===== src/rtl/mem_arbiter.sv =====
// Shares the single-ported unified memory between the fetch (IF) and memory (MEM)
// pipeline stages: one outstanding transaction, registered done pulses, flush discard, watchdog.
module mem_arbiter #(
  parameter int ADDR_W   = 16,
  parameter int DATA_W   = 16,
  parameter int MAX_WAIT = 15
) (
  input  logic              clk,
  input  logic              rst_n,
  input  logic              if_req,
  input  logic [ADDR_W-1:0] if_addr,
  input  logic              mem_req,
  input  logic              mem_wr,
  input  logic [ADDR_W-1:0] mem_addr,
  input  logic [DATA_W-1:0] mem_wdata,
  input  logic              flush,
  output logic              m_en,
  output logic              m_wr,
  output logic [ADDR_W-1:0] m_addr,
  output logic [DATA_W-1:0] m_wdata,
  input  logic              m_done,
  input  logic [DATA_W-1:0] m_rdata,
  output logic              if_done,
  output logic [DATA_W-1:0] if_rdata,
  output logic              mem_done,
  output logic [DATA_W-1:0] mem_rdata,
  output logic              stall_fetch,
  output logic              stall_mem,
  output logic              busy,
  output logic              err
);

  typedef enum logic [1:0] {IDLE, BUSY_IF, BUSY_MEM, ERR} state_t;

  localparam logic [7:0] WAIT_LIMIT = 8'(MAX_WAIT);

  state_t            state, state_n;
  logic              drop, drop_n;
  logic [7:0]        wait_cnt, wait_cnt_n;
  logic              wr_q, wr_n;
  logic              if_done_n, mem_done_n;
  logic [DATA_W-1:0] if_rdata_n, mem_rdata_n;
  logic              grant_mem, grant_if;

  // A requester whose done pulse is high is still holding its request, so it is skipped.
  assign grant_mem = rst_n && (state == IDLE) && mem_req && !mem_done;
  assign grant_if  = rst_n && (state == IDLE) && !grant_mem && if_req && !if_done && !flush;

  assign m_en    = grant_mem | grant_if;
  assign m_wr    = grant_mem & mem_wr;
  assign m_addr  = grant_mem ? mem_addr : (grant_if ? if_addr : '0);
  assign m_wdata = grant_mem ? mem_wdata : '0;

  assign stall_fetch = if_req & ~if_done;
  assign stall_mem   = mem_req & ~mem_done;
  assign busy        = (state != IDLE);
  assign err         = (state == ERR);

  always_comb begin
    state_n     = state;
    drop_n      = drop;
    wait_cnt_n  = wait_cnt;
    wr_n        = wr_q;
    if_done_n   = 1'b0;
    mem_done_n  = 1'b0;
    if_rdata_n  = if_rdata;
    mem_rdata_n = mem_rdata;
    case (state)
      IDLE: begin
        if (grant_mem) begin
          state_n    = BUSY_MEM;
          wait_cnt_n = '0;
          wr_n       = mem_wr;
        end else if (grant_if) begin
          state_n    = BUSY_IF;
          wait_cnt_n = '0;
          drop_n     = 1'b0;
        end
      end
      BUSY_IF: begin
        if (m_done) begin
          state_n = IDLE;
          drop_n  = 1'b0;
          if (!drop && !flush) begin
            if_done_n  = 1'b1;
            if_rdata_n = m_rdata;
          end
        end else begin
          if (flush) drop_n = 1'b1;
          wait_cnt_n = wait_cnt + 8'd1;
          if (wait_cnt_n == WAIT_LIMIT) state_n = ERR;
        end
      end
      BUSY_MEM: begin
        if (m_done) begin
          state_n    = IDLE;
          mem_done_n = 1'b1;
          if (!wr_q) mem_rdata_n = m_rdata;
        end else begin
          wait_cnt_n = wait_cnt + 8'd1;
          if (wait_cnt_n == WAIT_LIMIT) state_n = ERR;
        end
      end
      ERR: ;
      default: state_n = IDLE;
    endcase
  end

  always_ff @(posedge clk or negedge rst_n) begin
    if (!rst_n) begin
      state     <= IDLE;
      drop      <= 1'b0;
      wait_cnt  <= '0;
      wr_q      <= 1'b0;
      if_done   <= 1'b0;
      mem_done  <= 1'b0;
      if_rdata  <= '0;
      mem_rdata <= '0;
    end else begin
      state     <= state_n;
      drop      <= drop_n;
      wait_cnt  <= wait_cnt_n;
      wr_q      <= wr_n;
      if_done   <= if_done_n;
      mem_done  <= mem_done_n;
      if_rdata  <= if_rdata_n;
      mem_rdata <= mem_rdata_n;
    end
  end

endmodule


===== config.mk =====
export PLATFORM = asap7
export DESIGN_NAME = mem_arbiter
export DESIGN_NICKNAME = d
export VERILOG_FILES = /design/src/rtl/mem_arbiter.sv
export SDC_FILE = /design/constraint.sdc
export NUM_CORES = 1
export LEC_CHECK = 0
export BUFFER_PORTS_ARGS = -buffer_cell BUFx2_ASAP7_75t_R
export CORE_MARGIN = 1
export CORE_UTILIZATION = 44
export CORNER = WC
export CTS_BUF_LIST = BUFx2_ASAP7_75t_R BUFx4_ASAP7_75t_R BUFx8_ASAP7_75t_R
export CTS_CLUSTER_SIZE = 14
export DETAILED_ROUTE_END_ITERATION = 7
export PLACE_DENSITY = 0.78
export SKIP_CTS_REPAIR_TIMING = 1
export SYNTH_ARGS = -nofsm -noshare
export SYNTH_HDL_FRONTEND = slang
export SYNTH_SLANG_ARGS = --single-unit

===== constraint.sdc =====
# times in ps, capacitances in fF
create_clock -name clk -period 990 [get_ports clk]
set_clock_uncertainty 15 [all_clocks]
set_input_delay 198 -clock clk [delete_from_list [all_inputs] [get_ports clk]]
set_output_delay 198 -clock clk [all_outputs]
set_load 10 [all_outputs]

Yosys cells after proc, flatten, opt, wreduce, memory -nomap -nowiden
Cells that the tools add are included.
{ "word_totals": {"reg_bits": 46, "out_inout_bits": 72} }
{ "op_classes": {"addsub": 1, "n_eq_ne": 10, "muxes": 22, "bitwise_logic": 7, "n_reduce_logical": 24} }
{ "ops": {"columns": ["operator", "n"], "rows": [
  ["$mux 16", 3],
  ["$mux 8", 3],
  ["$pmux 8 s2", 1],
  ["$reduce_and 3->1", 4],
  ["$mux 1", 9],
  ["$add 8x1->8 const B", 1],
  ["$eq 8x4->1 const B", 1],
  ["$logic_and 1x1->1", 8],
  ["$mux 2", 4],
  ["$ne 2x2->1 const B", 3],
  ["$ne 3x3->1 const B", 2],
  ["$reduce_bool 2->1", 3],
  ["$logic_not 1->1", 5],
  ["$eq 2x2->1 const B", 2],
  ["$pmux 2 s2", 1],
  ["$reduce_and 4->1", 1],
  ["$and 1x1->1", 3],
  ["$ne 3x1->1 const B", 1],
  ["$not 1->1", 3],
  ["$eq 2x1->1 const B", 1],
  ["$logic_not 2->1", 1],
  ["$pmux 1 s2", 1],
  ["$reduce_and 2->1", 1],
  ["$reduce_or 2->1", 1],
  ["$or 1x1->1", 1]
]} }

Depth between registers and ports, before layout
Gate-level depths: netlist (run 1).
{ "logic_depth": {"ltp_word": 12, "depth_mapped": 6, "ltp_nobuf": 4} }

Worst setup path before layout (run 1)
OpenSTA, ideal clock, no wires.
{ "synth_path": {"path_kind": "input to output", "from": "in if_req", "to": "out m_addr[10]", "arrival_time_ps": 449.5, "setup_slack_ps": 327.5, "path_stages": 5, "path_cell_list": "AND4x1 NAND3x1 NOR2x2 BUFx2 AO22x1"} }
{ "synth_between": {"elab_chain_len": 5} }
{ "synth_rtl": {"columns": ["element", "line", "rtl"], "rows": [
  ["start, declared", "10", "input logic if_req,"],
  ["$logic_and 1x1->1 (3 in series)", "47", "assign grant_if = rst_n && (state == IDLE) && !grant_mem && if_req && !if_done && !flush;"],
  ["$mux 16 (2 in series)", "51", "assign m_addr = grant_mem ? mem_addr : (grant_if ? if_addr : '0);"],
  ["end, declared", "19", "output logic [ADDR_W-1:0] m_addr,"]
]} }
No other way between the ends.

Final worst setup path (run 1)
{ "layout_path": {"from": "reg state[1]", "to": "out m_en"} }
{ "layout_between": {"elab_chain_len": 10} }
{ "layout_rtl": {"columns": ["element", "line", "rtl"], "rows": [
  ["start, declared", "37", "state_t state, state_n;"],
  ["start signal, assigned", "120", "state <= state_n;"],
  ["$logic_not 2->1 *", "46, 47", null],
  ["$logic_and 1x1->1 *", "46, 47", null],
  ["$logic_and 1x1->1 (2 in series)", "46", "assign grant_mem = rst_n && (state == IDLE) && mem_req && !mem_done;"],
  ["$logic_not 1->1", "47", null],
  ["$logic_and 1x1->1 (4 in series)", "47", null],
  ["$or 1x1->1 *", "49", "assign m_en = grant_mem | grant_if;"],
  ["end, declared", "17", "output logic m_en,"]
]} }
Every way passes the cells marked *; elsewhere a longest branch is shown, timed or not.

==> impl_results.md, run 1 <==
* Outcome: completed
* Critical Path Start: state[1]$_DFFE_PN0P_
* Die Height at 11.2 µm
* Tcrit/Tclk final at 76.9%
* Vias post-DR at slightly above 3000
* Dpl hpwl at roughly 680 µm
* Count of cell instances traversed by the critical path at 3
* Worst setup margin at roughly 230 ps
* CP arrival at between 500 and 600 ps
* TritonCTS buffer count at 5
* Post-Syn Instances at about 270
* Clock sinks at 46
* Top cells by area, synth: DFFASRHQNx1 47%, NOR2x1 8.7%, AO21x1 8.0%
* Yosys top cell by area: DFFASRHQNx1
* Buf/Inv on CP at 1
* Seq/Total Area, Yosys at 47.1%
* ANT cells at 0
* Minimum clock period after layout at ~760 ps
* Critical path startpoint category: flop
* Post-synthesis register bit count at 46
* Vias in the first global route at 2906
* GRT Residual Overflow at 0
* Core Footprint at around 81 µm²
* H-tree levels at 2
* Final hold vios at 0
* Layout fillers at 474
* Post-route DRC at 0
* Synth Flop Type: DFFASRHQNx1
* M2 WL at 299 µm
* CTS tree: done
* Slew Viols, Final at 0
* Max incr delay on CP at 168 ps
* Worst Setup End Kind: primary output
* M4 wire length at approximately 150 µm
* RSZ-0062 raised after global routing: no
* Critical path type: flop to primary output
* Share of post-route cells with drive strength above 1 at ~42%
* Worst Path Max Fanout at 36
* Initial core utilization at 45.5%
* Post-Syn Area at between 30 and 40 µm²
* Skew-Pair Late Insertion Delay at between 80 and 90 ps
* Synth top area share at a little under half
* Final setup fails at 0
* Largest net degree at the start of global routing at 48
* IO buf count at roughly 140
* CTS root buf: BUFx2
* Yosys warns at 1
* Most frequent cells in the layout: 147 x BUFx2, 49 x INVx1, 46 x DFFASRHQNx1, 46 x TIEHIx1, 37 x NOR2x1
* Crit path required time at ~780 ps
* Reg clk slew, reported paths at 54 ps
* Die Area at about 120 µm²
* Place WS at approximately 270 ps
* Placer Congestion at 0.572
* TNS Setup at 0 ps
* WL/cell at about 1.6 µm
* Initial DRC count at 37
* Worst reg2reg path depth at 4
* Slowest cell on the critical path: DFFASRHQNx1
* Pre-antenna DRT Iters at 2
* DR WL M3 at 349 µm
* Cell Pwr Density at 5460 nW/µm²
* Leakage at approximately 500 nW
* # rows at 33
* Worst reg2reg endpoint: wait_cnt[6]$_DFFE_PN0P_
* Ys async rst share at 100%
* Average size of a mapped cell at roughly 0.14 µm²
* Worst R2R Start: state[1]$_DFFE_PN0P_
* Clk buf depth at 2
* Nets at 520
* Hold Path Class: flop to flop
* DRT Wirelength at between 800 and 900 µm
* Area Overhead vs Synth at 36.8%
* Post-route antenna net violation count at 0
* FMAX at roughly 1300 MHz
* CP Capture Point: m_en
* Worst vdd ir at between 1 and 1.5 mV
* Yosys cell types at 34
* Routed vias/inst at between 5 and 6
* First-pass GRT wire length at roughly 1300 µm
* Max-cap violations at 0
* Finished Core Util at 62.3%
* Critical Path, Cell by Cell: AND5x2 > AO31x2 > BUFx2
* Rel. slew slack at between 20% and 30%
* Flop-to-flop setup slack at roughly 500 ps
* Most common cell after layout, fill and taps aside: BUFx2
* Actual slew at the worst max-slew pin at approximately 240 ps
* Die width at 11.2 µm
* Total GRT Usage at under 10%
* Total Power at 276 µW
* Top-level port count at between 100 and 150
* Cell family with most CP delay: flip-flops
-- area by class of cell --
class                      count  area, µm²  area share, %
inverter                      50       2.20           4.35
tap                           66       1.92           3.80
tie                           46       2.01           3.97
clock buffer                   6      0.539           1.07
timing repair buffer         143       10.4           20.6
multi-input combinational    157       16.1           31.8
sequential                    46       17.4           34.4
-- worst min-delay path: cells and delay by family, from the launching register on --
family | cells | cell delay [ps]
AO/OA/AOI/OAI | 1 | 36
buffers and inverters | 1 | 17
flip-flops | 1 | 85
-- cell usage after synthesis, types with 3 or more instances --
cell type,number
OR4x1,4
BUFx2,8
NOR2x1,37
OR3x1,5
AND2x2,24
NAND2x1,3
BUFx3,3
OA21x2,3
AO21x1,34
OA211x2,3
DFFASRHQNx1,46
INVx1,49
AND4x1,4
AO22x1,17
AND3x1,3
-- how the worst min path moves through the flow --
stage                        startpoint                       end  slack [ps]  depth (start not counted)
3_3_place_gp           wr_q$_DFFE_PN0P_          wr_q$_DFFE_PN0P_          91                          2
5_1_grt                wr_q$_DFFE_PN0P_          wr_q$_DFFE_PN0P_          92                          2
6_report       mem_rdata[8]$_DFFE_PN0P_  mem_rdata[8]$_DFFE_PN0P_          90                          2
2_1_floorplan          wr_q$_DFFE_PN0P_          wr_q$_DFFE_PN0P_          87                          2
4_1_cts                wr_q$_DFFE_PN0P_          wr_q$_DFFE_PN0P_          90                          2
3_5_place_dp           wr_q$_DFFE_PN0P_          wr_q$_DFFE_PN0P_          91                          2
-- where the power goes --
part | total (mW) | internal, mW | switching [mW]
Combinational | 0.173 | 0.0543 | 0.118
Sequential | 0.0850 | 0.0677 | 0.0172
Clock | 0.0188 | 0.00672 | 0.0121
-- kinds of logic after synthesis --
kind of cell             synth area share (%)
AND/OR/NAND/NOR                          23.5
buffers and inverters                    9.33
AO/OA/AOI/OAI                            18.3
flip-flops                               47.1
XOR/XNOR                                 1.34
adder cells (fa/ha/maj)                 0.354
other                                   0.118
-- stage by stage --
step	area (µm²)	std cells	hold WS (ps)
3_3_place_gp	50.1	508	91.1
6_report	50.6	514	89.6
5_1_grt	50.6	514	92.4
4_1_cts	50.6	514	89.9
2_1_floorplan	39.0	313	87.3
3_5_place_dp	50.1	508	91.2
-- flip-flops by register name, indices dropped and copies added, names as in the netlist --
| name | flops |
|---|---|
| state | 2 |
| if_rdata | 16 |
| wait_cnt | 8 |
| mem_rdata | 16 |
| drop | 1 |
| if_done | 1 |
| wr_q | 1 |
| mem_done | 1 |
-- per-layer routing --
metal | vias up | part of all wire, % | global-route usage, %
M1 | 1180 | - | -
M5 | 0 | 5.2 | 3.03
M3 | 246 | 41 | 14.9
M7 | - | 0 | 0
M2 | 1553 | 35 | 17.7
M6 | 0 | 0 | 0
M4 | 57 | 18 | 4.90
Power figures use the tool's default switching activity.
==> run 2: changes to the inputs <==
- clock period: 990 -> 720 ps (I/O delays scaled with it)
==> impl_results.md, run 2 (synthesized netlist as in run 1, its figures left out) <==
* DR WL M3 at 352 µm (was 349 µm)
* Worst vdd ir at 2.02 mV (was 1.27 mV)
* Pre-antenna DRT Iters at 2 (unchanged)
* Routed vias/inst at 5.89 (was 5.91)
* Hold Path Class: input port to flop (was flop to flop)
* Total GRT Usage at 8.12% (was 8.16%)
* Crit path required time at 561 ps (was 777 ps)
* Largest net degree at the start of global routing at 48 (unchanged)
* IO buf count at 142 (unchanged)
* Final setup fails at 0 (unchanged)
* Slowest cell on the critical path: DFFASRHQNx1 (unchanged)
* Die Area at 125 µm² (unchanged)
* # rows at 33 (unchanged)
* FMAX at 1530 MHz
* Core Footprint at 81.3 µm² (unchanged)
* Cell internal pwr at 183 µW (was 129 µW)
* GRT Residual Overflow at 0 (unchanged)
* Reg clk slew, reported paths at 59 ps (was 54 ps)
* Dpl hpwl at 684 µm (was 682 µm)
* Finished Core Util at 63.3% (was 62.3%)
* Rel. slew slack at 25.7% (was 26.5%)
* Initial core utilization at 45.5% (unchanged)
* Clk buf depth at 2 (unchanged)
* Sw Ratio at 52.8% (was 53.2%)
* ANT cells at 0 (unchanged)
* H-tree levels at 2 (unchanged)
* Top Layer Used: M5 (unchanged)
* Layout fillers at 458 (was 474)
* Outcome: completed (unchanged)
* Vias in the first global route at 2892 (was 2906)
* Nets at 529 (was 520)
* CTS tree: done (unchanged)
* M2 WL at 305 µm (was 299 µm)
* Die Height at 11.2 µm (unchanged)
* Share of post-route cells with drive strength above 1 at 43.8% (was 42.4%)
* Sequential fraction of design power at 29.2% (was 30.8%)
* P_sw at 205 µW (was 147 µW)
* Worst setup margin at 65.1 ps (was 229 ps)
* Vias post-DR at 3090 (was 3036)
* Cell family with most CP delay: flip-flops (unchanged)
* Skew-Pair Late Insertion Delay at 81 ps (about the same)
* First-pass GRT wire length at 1330 µm (unchanged)
* Final hold vios at 0 (unchanged)
* Most frequent cells in the layout: 155 x BUFx2, 49 x INVx1, 46 x DFFASRHQNx1, 46 x TIEHIx1, 37 x NOR2x1 (was 147 x BUFx2, 49 x INVx1, 46 x DFFASRHQNx1, 46 x TIEHIx1, 37 x NOR2x1)
* Logic pwr share at 63.6% (was 62.4%)
* Max incr delay on CP at 130 ps (was 168 ps)
* Initial DRC count at 41 (was 37)
* Post-route antenna net violation count at 0 (unchanged)
* Die width at 11.2 µm (unchanged)
* Area Overhead vs Synth at 39.0% (was 36.8%)
* Actual slew at the worst max-slew pin at 238 ps (was 235 ps)
* WL/cell at 1.64 µm (was 1.65 µm)
* Worst Setup End Kind: primary output (unchanged)
* Register Area at 17.4 µm² (unchanged)
* Worst Path Max Fanout at 17 (was 36)
* Cell Pwr Density at 7560 nW/µm² (was 5460 nW/µm²)
* TritonCTS buffer count at 5 (unchanged)
* Leakage at 517 nW (was 505 nW)
* Tcrit/Tclk final at roughly 91%
* Buf/Inv on CP at 2 (was 1)
* Most common cell after layout, fill and taps aside: BUFx2 (unchanged)
* Place WS at 101 ps (was 265 ps)
* DRT Wirelength at 859 µm (was 848 µm)
* Minimum clock period after layout at 655 ps
* M4 wire length at 158 µm (was 154 µm)
* Slew Viols, Final at 0 (unchanged)
* Critical Path, Cell by Cell: BUFx3 > AND4x1 > NAND3x1 > NOR2x2 > AO22x1 > BUFx2 (was AND5x2 > AO31x2 > BUFx2)
* Critical path type: flop to primary output (unchanged)
* CP arrival at 496 ps (was 548 ps)
* Clock sinks at 46 (unchanged)
* Placed Cells at 508 (unchanged)
* Clk pwr share at 7.2% (was 6.8%)
* CTS root buf: BUFx2 (unchanged)
* Footprint of the multi-input gates at 16.1 µm² (unchanged)
* TNS Setup at 0 ps (unchanged)
* Max-cap violations at 0 (unchanged)
* Critical path startpoint category: flop (unchanged)
* Post-route insts no fill at 525 (was 514)
* Post-route DRC at 0 (unchanged)
* Largest regs: if_rdata x16, mem_rdata x16, wait_cnt x8 (unchanged)
* RSZ-0062 raised after global routing: no (unchanged)
* Placer Congestion at 0.588 (was 0.572)
* Top-level port count at 143 (unchanged)
[run 2: final timing paths]
| kind | from | end | slack, ps | cells past startpoint |
|---|---|---|---|---|
| worst max-delay path | state[1]$_DFFE_PN0P_ | m_addr[9] | 65 | 6 |
| min in group asynchronous | rst_n | mem_rdata[7]$_DFFE_PN0P_ | 110 | 2 |
| worst min-delay path | m_rdata[13] | mem_rdata[13]$_DFFE_PN0P_ | 68 | 2 |
| worst max register to register | state[1]$_DFFE_PN0P_ | mem_rdata[8]$_DFFE_PN0P_ | 255 | 4 |
| max in group asynchronous | rst_n | if_rdata[1]$_DFFE_PN0P_ | 518 | 2 |
| worst min register to register | mem_rdata[8]$_DFFE_PN0P_ | mem_rdata[8]$_DFFE_PN0P_ | 90 | 2 |
[run 2: final cells by class]
cell class | instances | share of cell area [%]
clock buffers | 7 | 1.19
flip-flops and latches | 46 | 33.9
tie cells | 46 | 3.91
inverters | 50 | 4.28
repair buffers | 152 | 21.6
multi-input cells | 157 | 31.3
well taps | 66 | 3.74
clock inverters | 1 | 0.113
[run 2: per-layer routing]
metal	track usage, %	vias to the layer above
M1	-	1200
M2	18.9	1581
M3	13.9	255
M4	4.71	54
M5	2.97	0
M6	0	0
M7	0	-
[run 2: worst reg2reg max path: stages, from the launching register on]
cell and delay [ps]:
DFFASRHQNx1 130, BUFx3 50, INVx1 23, AND4x2 146, OA21x2 77
[run 2: power groups by stage]
stage	sequential (mW)	combinational (mW)	clock, mW
final	0.114	0.247	0.0281
after global routing	0.115	0.255	0.0304
after CTS	0.117	0.239	0.0285
after detailed placement	0.118	0.238	0
after global placement	0.118	0.237	0
after floorplan	0.112	0.199	0
[run 2: through the flow]
stage	total power, mW	hold slack (ps)	cell area [µm²]
final	0.389	67.9	51.5
after global routing	0.401	59.8	51.5
after CTS	0.384	66.5	50.8
after detailed placement	0.357	92.2	50.1
after global placement	0.355	91.2	50.1
after floorplan	0.311	87.3	39.0
==> run 3: changes to the inputs <==
- ABC_AREA: unset -> 1
- PLACE_DENSITY: 0.78 -> 0.77
==> impl_results.md, run 3 <==
* Clk buf depth at 2 (unchanged)
* TNS Setup at 0 ps (unchanged)
* # rows at 34 (was 33)
* Cell family with most CP delay: flip-flops (unchanged)
* Worst Path Max Fanout at 15 (was 17)
* DR WL M3 at 426 µm (was 352 µm)
* ANT cells at 0 (unchanged)
* Max incr delay on CP at 132 ps (was 130 ps)
* Average size of a mapped cell at 0.130 µm² (was 0.138 µm²)
* Skew-Pair Late Insertion Delay at 83 ps (was 81 ps)
* Most frequent cell after synthesis: INVx1 (unchanged)
* Post-Syn Instances at 299 (was 268)
* P_sw at 214 µW (was 205 µW)
* Buf/Inv on CP at 2 (unchanged)
* Cell Pwr Density at 7680 nW/µm² (was 7560 nW/µm²)
* Sequential fraction of design power at 29.7% (was 29.2%)
* TritonCTS buffer count at 5 (unchanged)
* Most frequent cells in the layout: 154 x BUFx2, 52 x INVx1, 46 x DFFASRHQNx1, 46 x TIEHIx1, 38 x AND3x1 (was 155 x BUFx2, 49 x INVx1, 46 x DFFASRHQNx1, 46 x TIEHIx1, 37 x NOR2x1)
* Dpl hpwl at 752 µm (was 684 µm)
* Place WS at 126 ps (was 101 ps)
* GRT Residual Overflow at 0 (unchanged)
* Routed vias/inst at 6.10 (was 5.89)
* First-pass GRT wire length at 1510 µm (was 1330 µm)
* CP arrival at 518 ps (was 496 ps)
* Finished Core Util at 60.7% (was 63.3%)
* Share of post-route cells with drive strength above 1 at 37.4% (was 43.8%)
* Critical path startpoint category: flop (unchanged)
* Logic pwr share at 62.2% (was 63.6%)
* CTS tree: done (unchanged)
* Final setup fails at 0 (unchanged)
* Nets at 538 (was 529)
* Tcrit/Tclk final at 94.0% (was 91.0%)
* M2 WL at 373 µm (was 305 µm)
* Outcome: completed (unchanged)
* Yosys top cell by area: DFFASRHQNx1 (unchanged)
* Total GRT Usage at 8.64% (was 8.12%)
* Post-route insts no fill at 536 (was 525)
* Layout fillers at 474 (was 458)
* DRT Wirelength at 942 µm (was 859 µm)
* Flop-to-flop setup slack at 228 ps (was 255 ps)
* Die width at 11.4 µm (was 11.2 µm)
* Initial core utilization at 45.5% (about the same)
* Worst vdd ir at 2.21 mV (was 2.02 mV)
* Vias post-DR at 3271 (was 3090)
* FMAX at 1480 MHz (was 1530 MHz)
* Post-route antenna net violation count at 0 (unchanged)
* Largest net degree at the start of global routing at 32 (was 48)
* Die Height at 11.4 µm (was 11.2 µm)
* Synth Flop Type: DFFASRHQNx1 (unchanged)
* Critical Path, Cell by Cell: AND2x2 > AND3x1 > BUFx2 > AO32x1 > BUFx2 (was BUFx3 > AND4x1 > NAND3x1 > NOR2x2 > AO22x1 > BUFx2)
* Placed Cells at 528 (was 508)
* CTS root buf: BUFx2 (unchanged)
* Hold Path Class: input port to flop (unchanged)
* Reg clk slew, reported paths at 66 ps (was 59 ps)
* M4 wire length at 94 µm (was 158 µm)
* Crit path required time at 561 ps (about the same)
* Cell internal pwr at 186 µW (was 183 µW)
* WL/cell at 1.76 µm (was 1.64 µm)
* Placer Congestion at 0.561 (was 0.588)
* Top cells by area, synth: DFFASRHQNx1 45%, AND3x1 8.5%, AO21x1 8.3% (was DFFASRHQNx1 47%, NOR2x1 8.7%, AO21x1 8.0%)
* Max-cap violations at 0 (unchanged)
* Rel. slew slack at 34.2% (was 25.7%)
* Yosys cell types at 29 (was 34)
* Worst Setup End Kind: primary output (unchanged)
* IO buf count at 142 (unchanged)
* Most common cell after layout, fill and taps aside: BUFx2 (unchanged)
* Initial DRC count at 96 (was 41)
* Clock sinks at 46 (unchanged)
* Top-level port count at 143 (unchanged)
* Clk pwr share at 8.1% (was 7.2%)
* Seq/Total Area, Yosys at 44.7% (was 47.1%)
* CP most frequent cell: BUFx2
* Area Overhead vs Synth at 33.5% (was 39.0%)
* Die Area at 130 µm² (was 125 µm²)
* Slew Viols, Final at 0 (unchanged)
* Post-route DRC at 0 (unchanged)
* Critical path type: flop to primary output (unchanged)
* Vias in the first global route at 3092 (was 2892)
* Worst setup margin at 42.9 ps (was 65.1 ps)
* Sw Ratio at 53.5% (was 52.8%)
* RSZ-0062 raised after global routing: no (unchanged)
* Final hold vios at 0 (unchanged)
* Leakage at 524 nW (was 517 nW)
* Pre-antenna DRT Iters at 4 (was 2)
* Yosys warns at 1 (unchanged)
* Actual slew at the worst max-slew pin at 211 ps (was 238 ps)
* Minimum clock period after layout at 677 ps (was 655 ps)
* H-tree levels at 2 (unchanged)
* Synth top area share at 44.7% (was 47.1%)
* Most common library cells after synthesis: 52 x INVx1, 46 x DFFASRHQNx1, 38 x AND3x1 (was 49 x INVx1, 46 x DFFASRHQNx1, 37 x NOR2x1)
* Post-Syn Area at 39.0 µm² (was 37.0 µm²)
* Core Footprint at 85.8 µm² (was 81.3 µm²)
* Ys async rst share at 100% (unchanged)
* Slowest cell on the critical path: DFFASRHQNx1 (unchanged)
* Largest regs: if_rdata x16, mem_rdata x16, wait_cnt x8 (unchanged)
* Post-synthesis register bit count at 46 (unchanged)
## run 3: final timing paths
kind | start | end | depth (start not counted)
max | state[1]$_DFFE_PN0P_ | m_addr[8] | 5
min reg2reg | wait_cnt[7]$_DFFE_PN0P_ | wait_cnt[7]$_DFFE_PN0P_ | 1
min | m_rdata[4] | if_rdata[4]$_DFFE_PN0P_ | 2
max reg2reg | state[0]$_DFFE_PN0P_ | if_rdata[14]$_DFFE_PN0P_ | 4
min in group asynchronous | rst_n | mem_rdata[3]$_DFFE_PN0P_ | 2
max in group asynchronous | rst_n | mem_rdata[14]$_DFFE_PN0P_ | 2
## run 3: power by group through the flow
| stage | Clock [mW] | Sequential, mW | Combinational, mW |
|---|---|---|---|
| after global routing | 0.0350 | 0.121 | 0.257 |
| final | 0.0324 | 0.119 | 0.249 |
| after global placement | 0 | 0.120 | 0.247 |
| after CTS | 0.0330 | 0.119 | 0.250 |
| after floorplan | 0 | 0.113 | 0.215 |
| after detailed placement | 0 | 0.121 | 0.249 |
## run 3: metal layers
| layer | GRT usage [%] | share of wire (%) | vias up |
|---|---|---|---|
| M6 | 0 | 0 | 0 |
| M1 | - | - | 1258 |
| M3 | 16.0 | 45 | 240 |
| M7 | 0 | 0 | - |
| M2 | 20.4 | 40 | 1711 |
| M4 | 3.22 | 10 | 62 |
| M5 | 2.92 | 5.1 | 0 |
## run 3: through the flow
stage / total power [mW] / hold slack [ps] / cell area [µm²]
final: 0.400 / 63.3 / 52.1
after global routing: 0.413 / 57.0 / 52.1
after CTS: 0.402 / 62.9 / 52.1
after detailed placement: 0.370 / 85.2 / 51.3
after global placement: 0.368 / 83.1 / 51.3
after floorplan: 0.328 / 79.6 / 41.0
## run 3: cells by family after synthesis
kind of cell,share of synthesized area (%)
buffers and inverters,12.8
other,0.112
flip-flops,44.7
XOR/XNOR,1.64
AO/OA/AOI/OAI,18.2
AND/OR/NAND/NOR,22.5
## run 3: area by class of cell
type	count	area (µm²)	area share (%)
Sequential cell	46	17.4	33.5
Multi-Input combinational cell	165	16.5	31.7
Timing Repair Buffer	150	11.0	21.1
Inverter	53	2.33	4.48
Tie cell	46	2.01	3.86
Tap cell	68	1.98	3.81
Clock buffer	7	0.714	1.37
Clock inverter	1	0.102	0.196
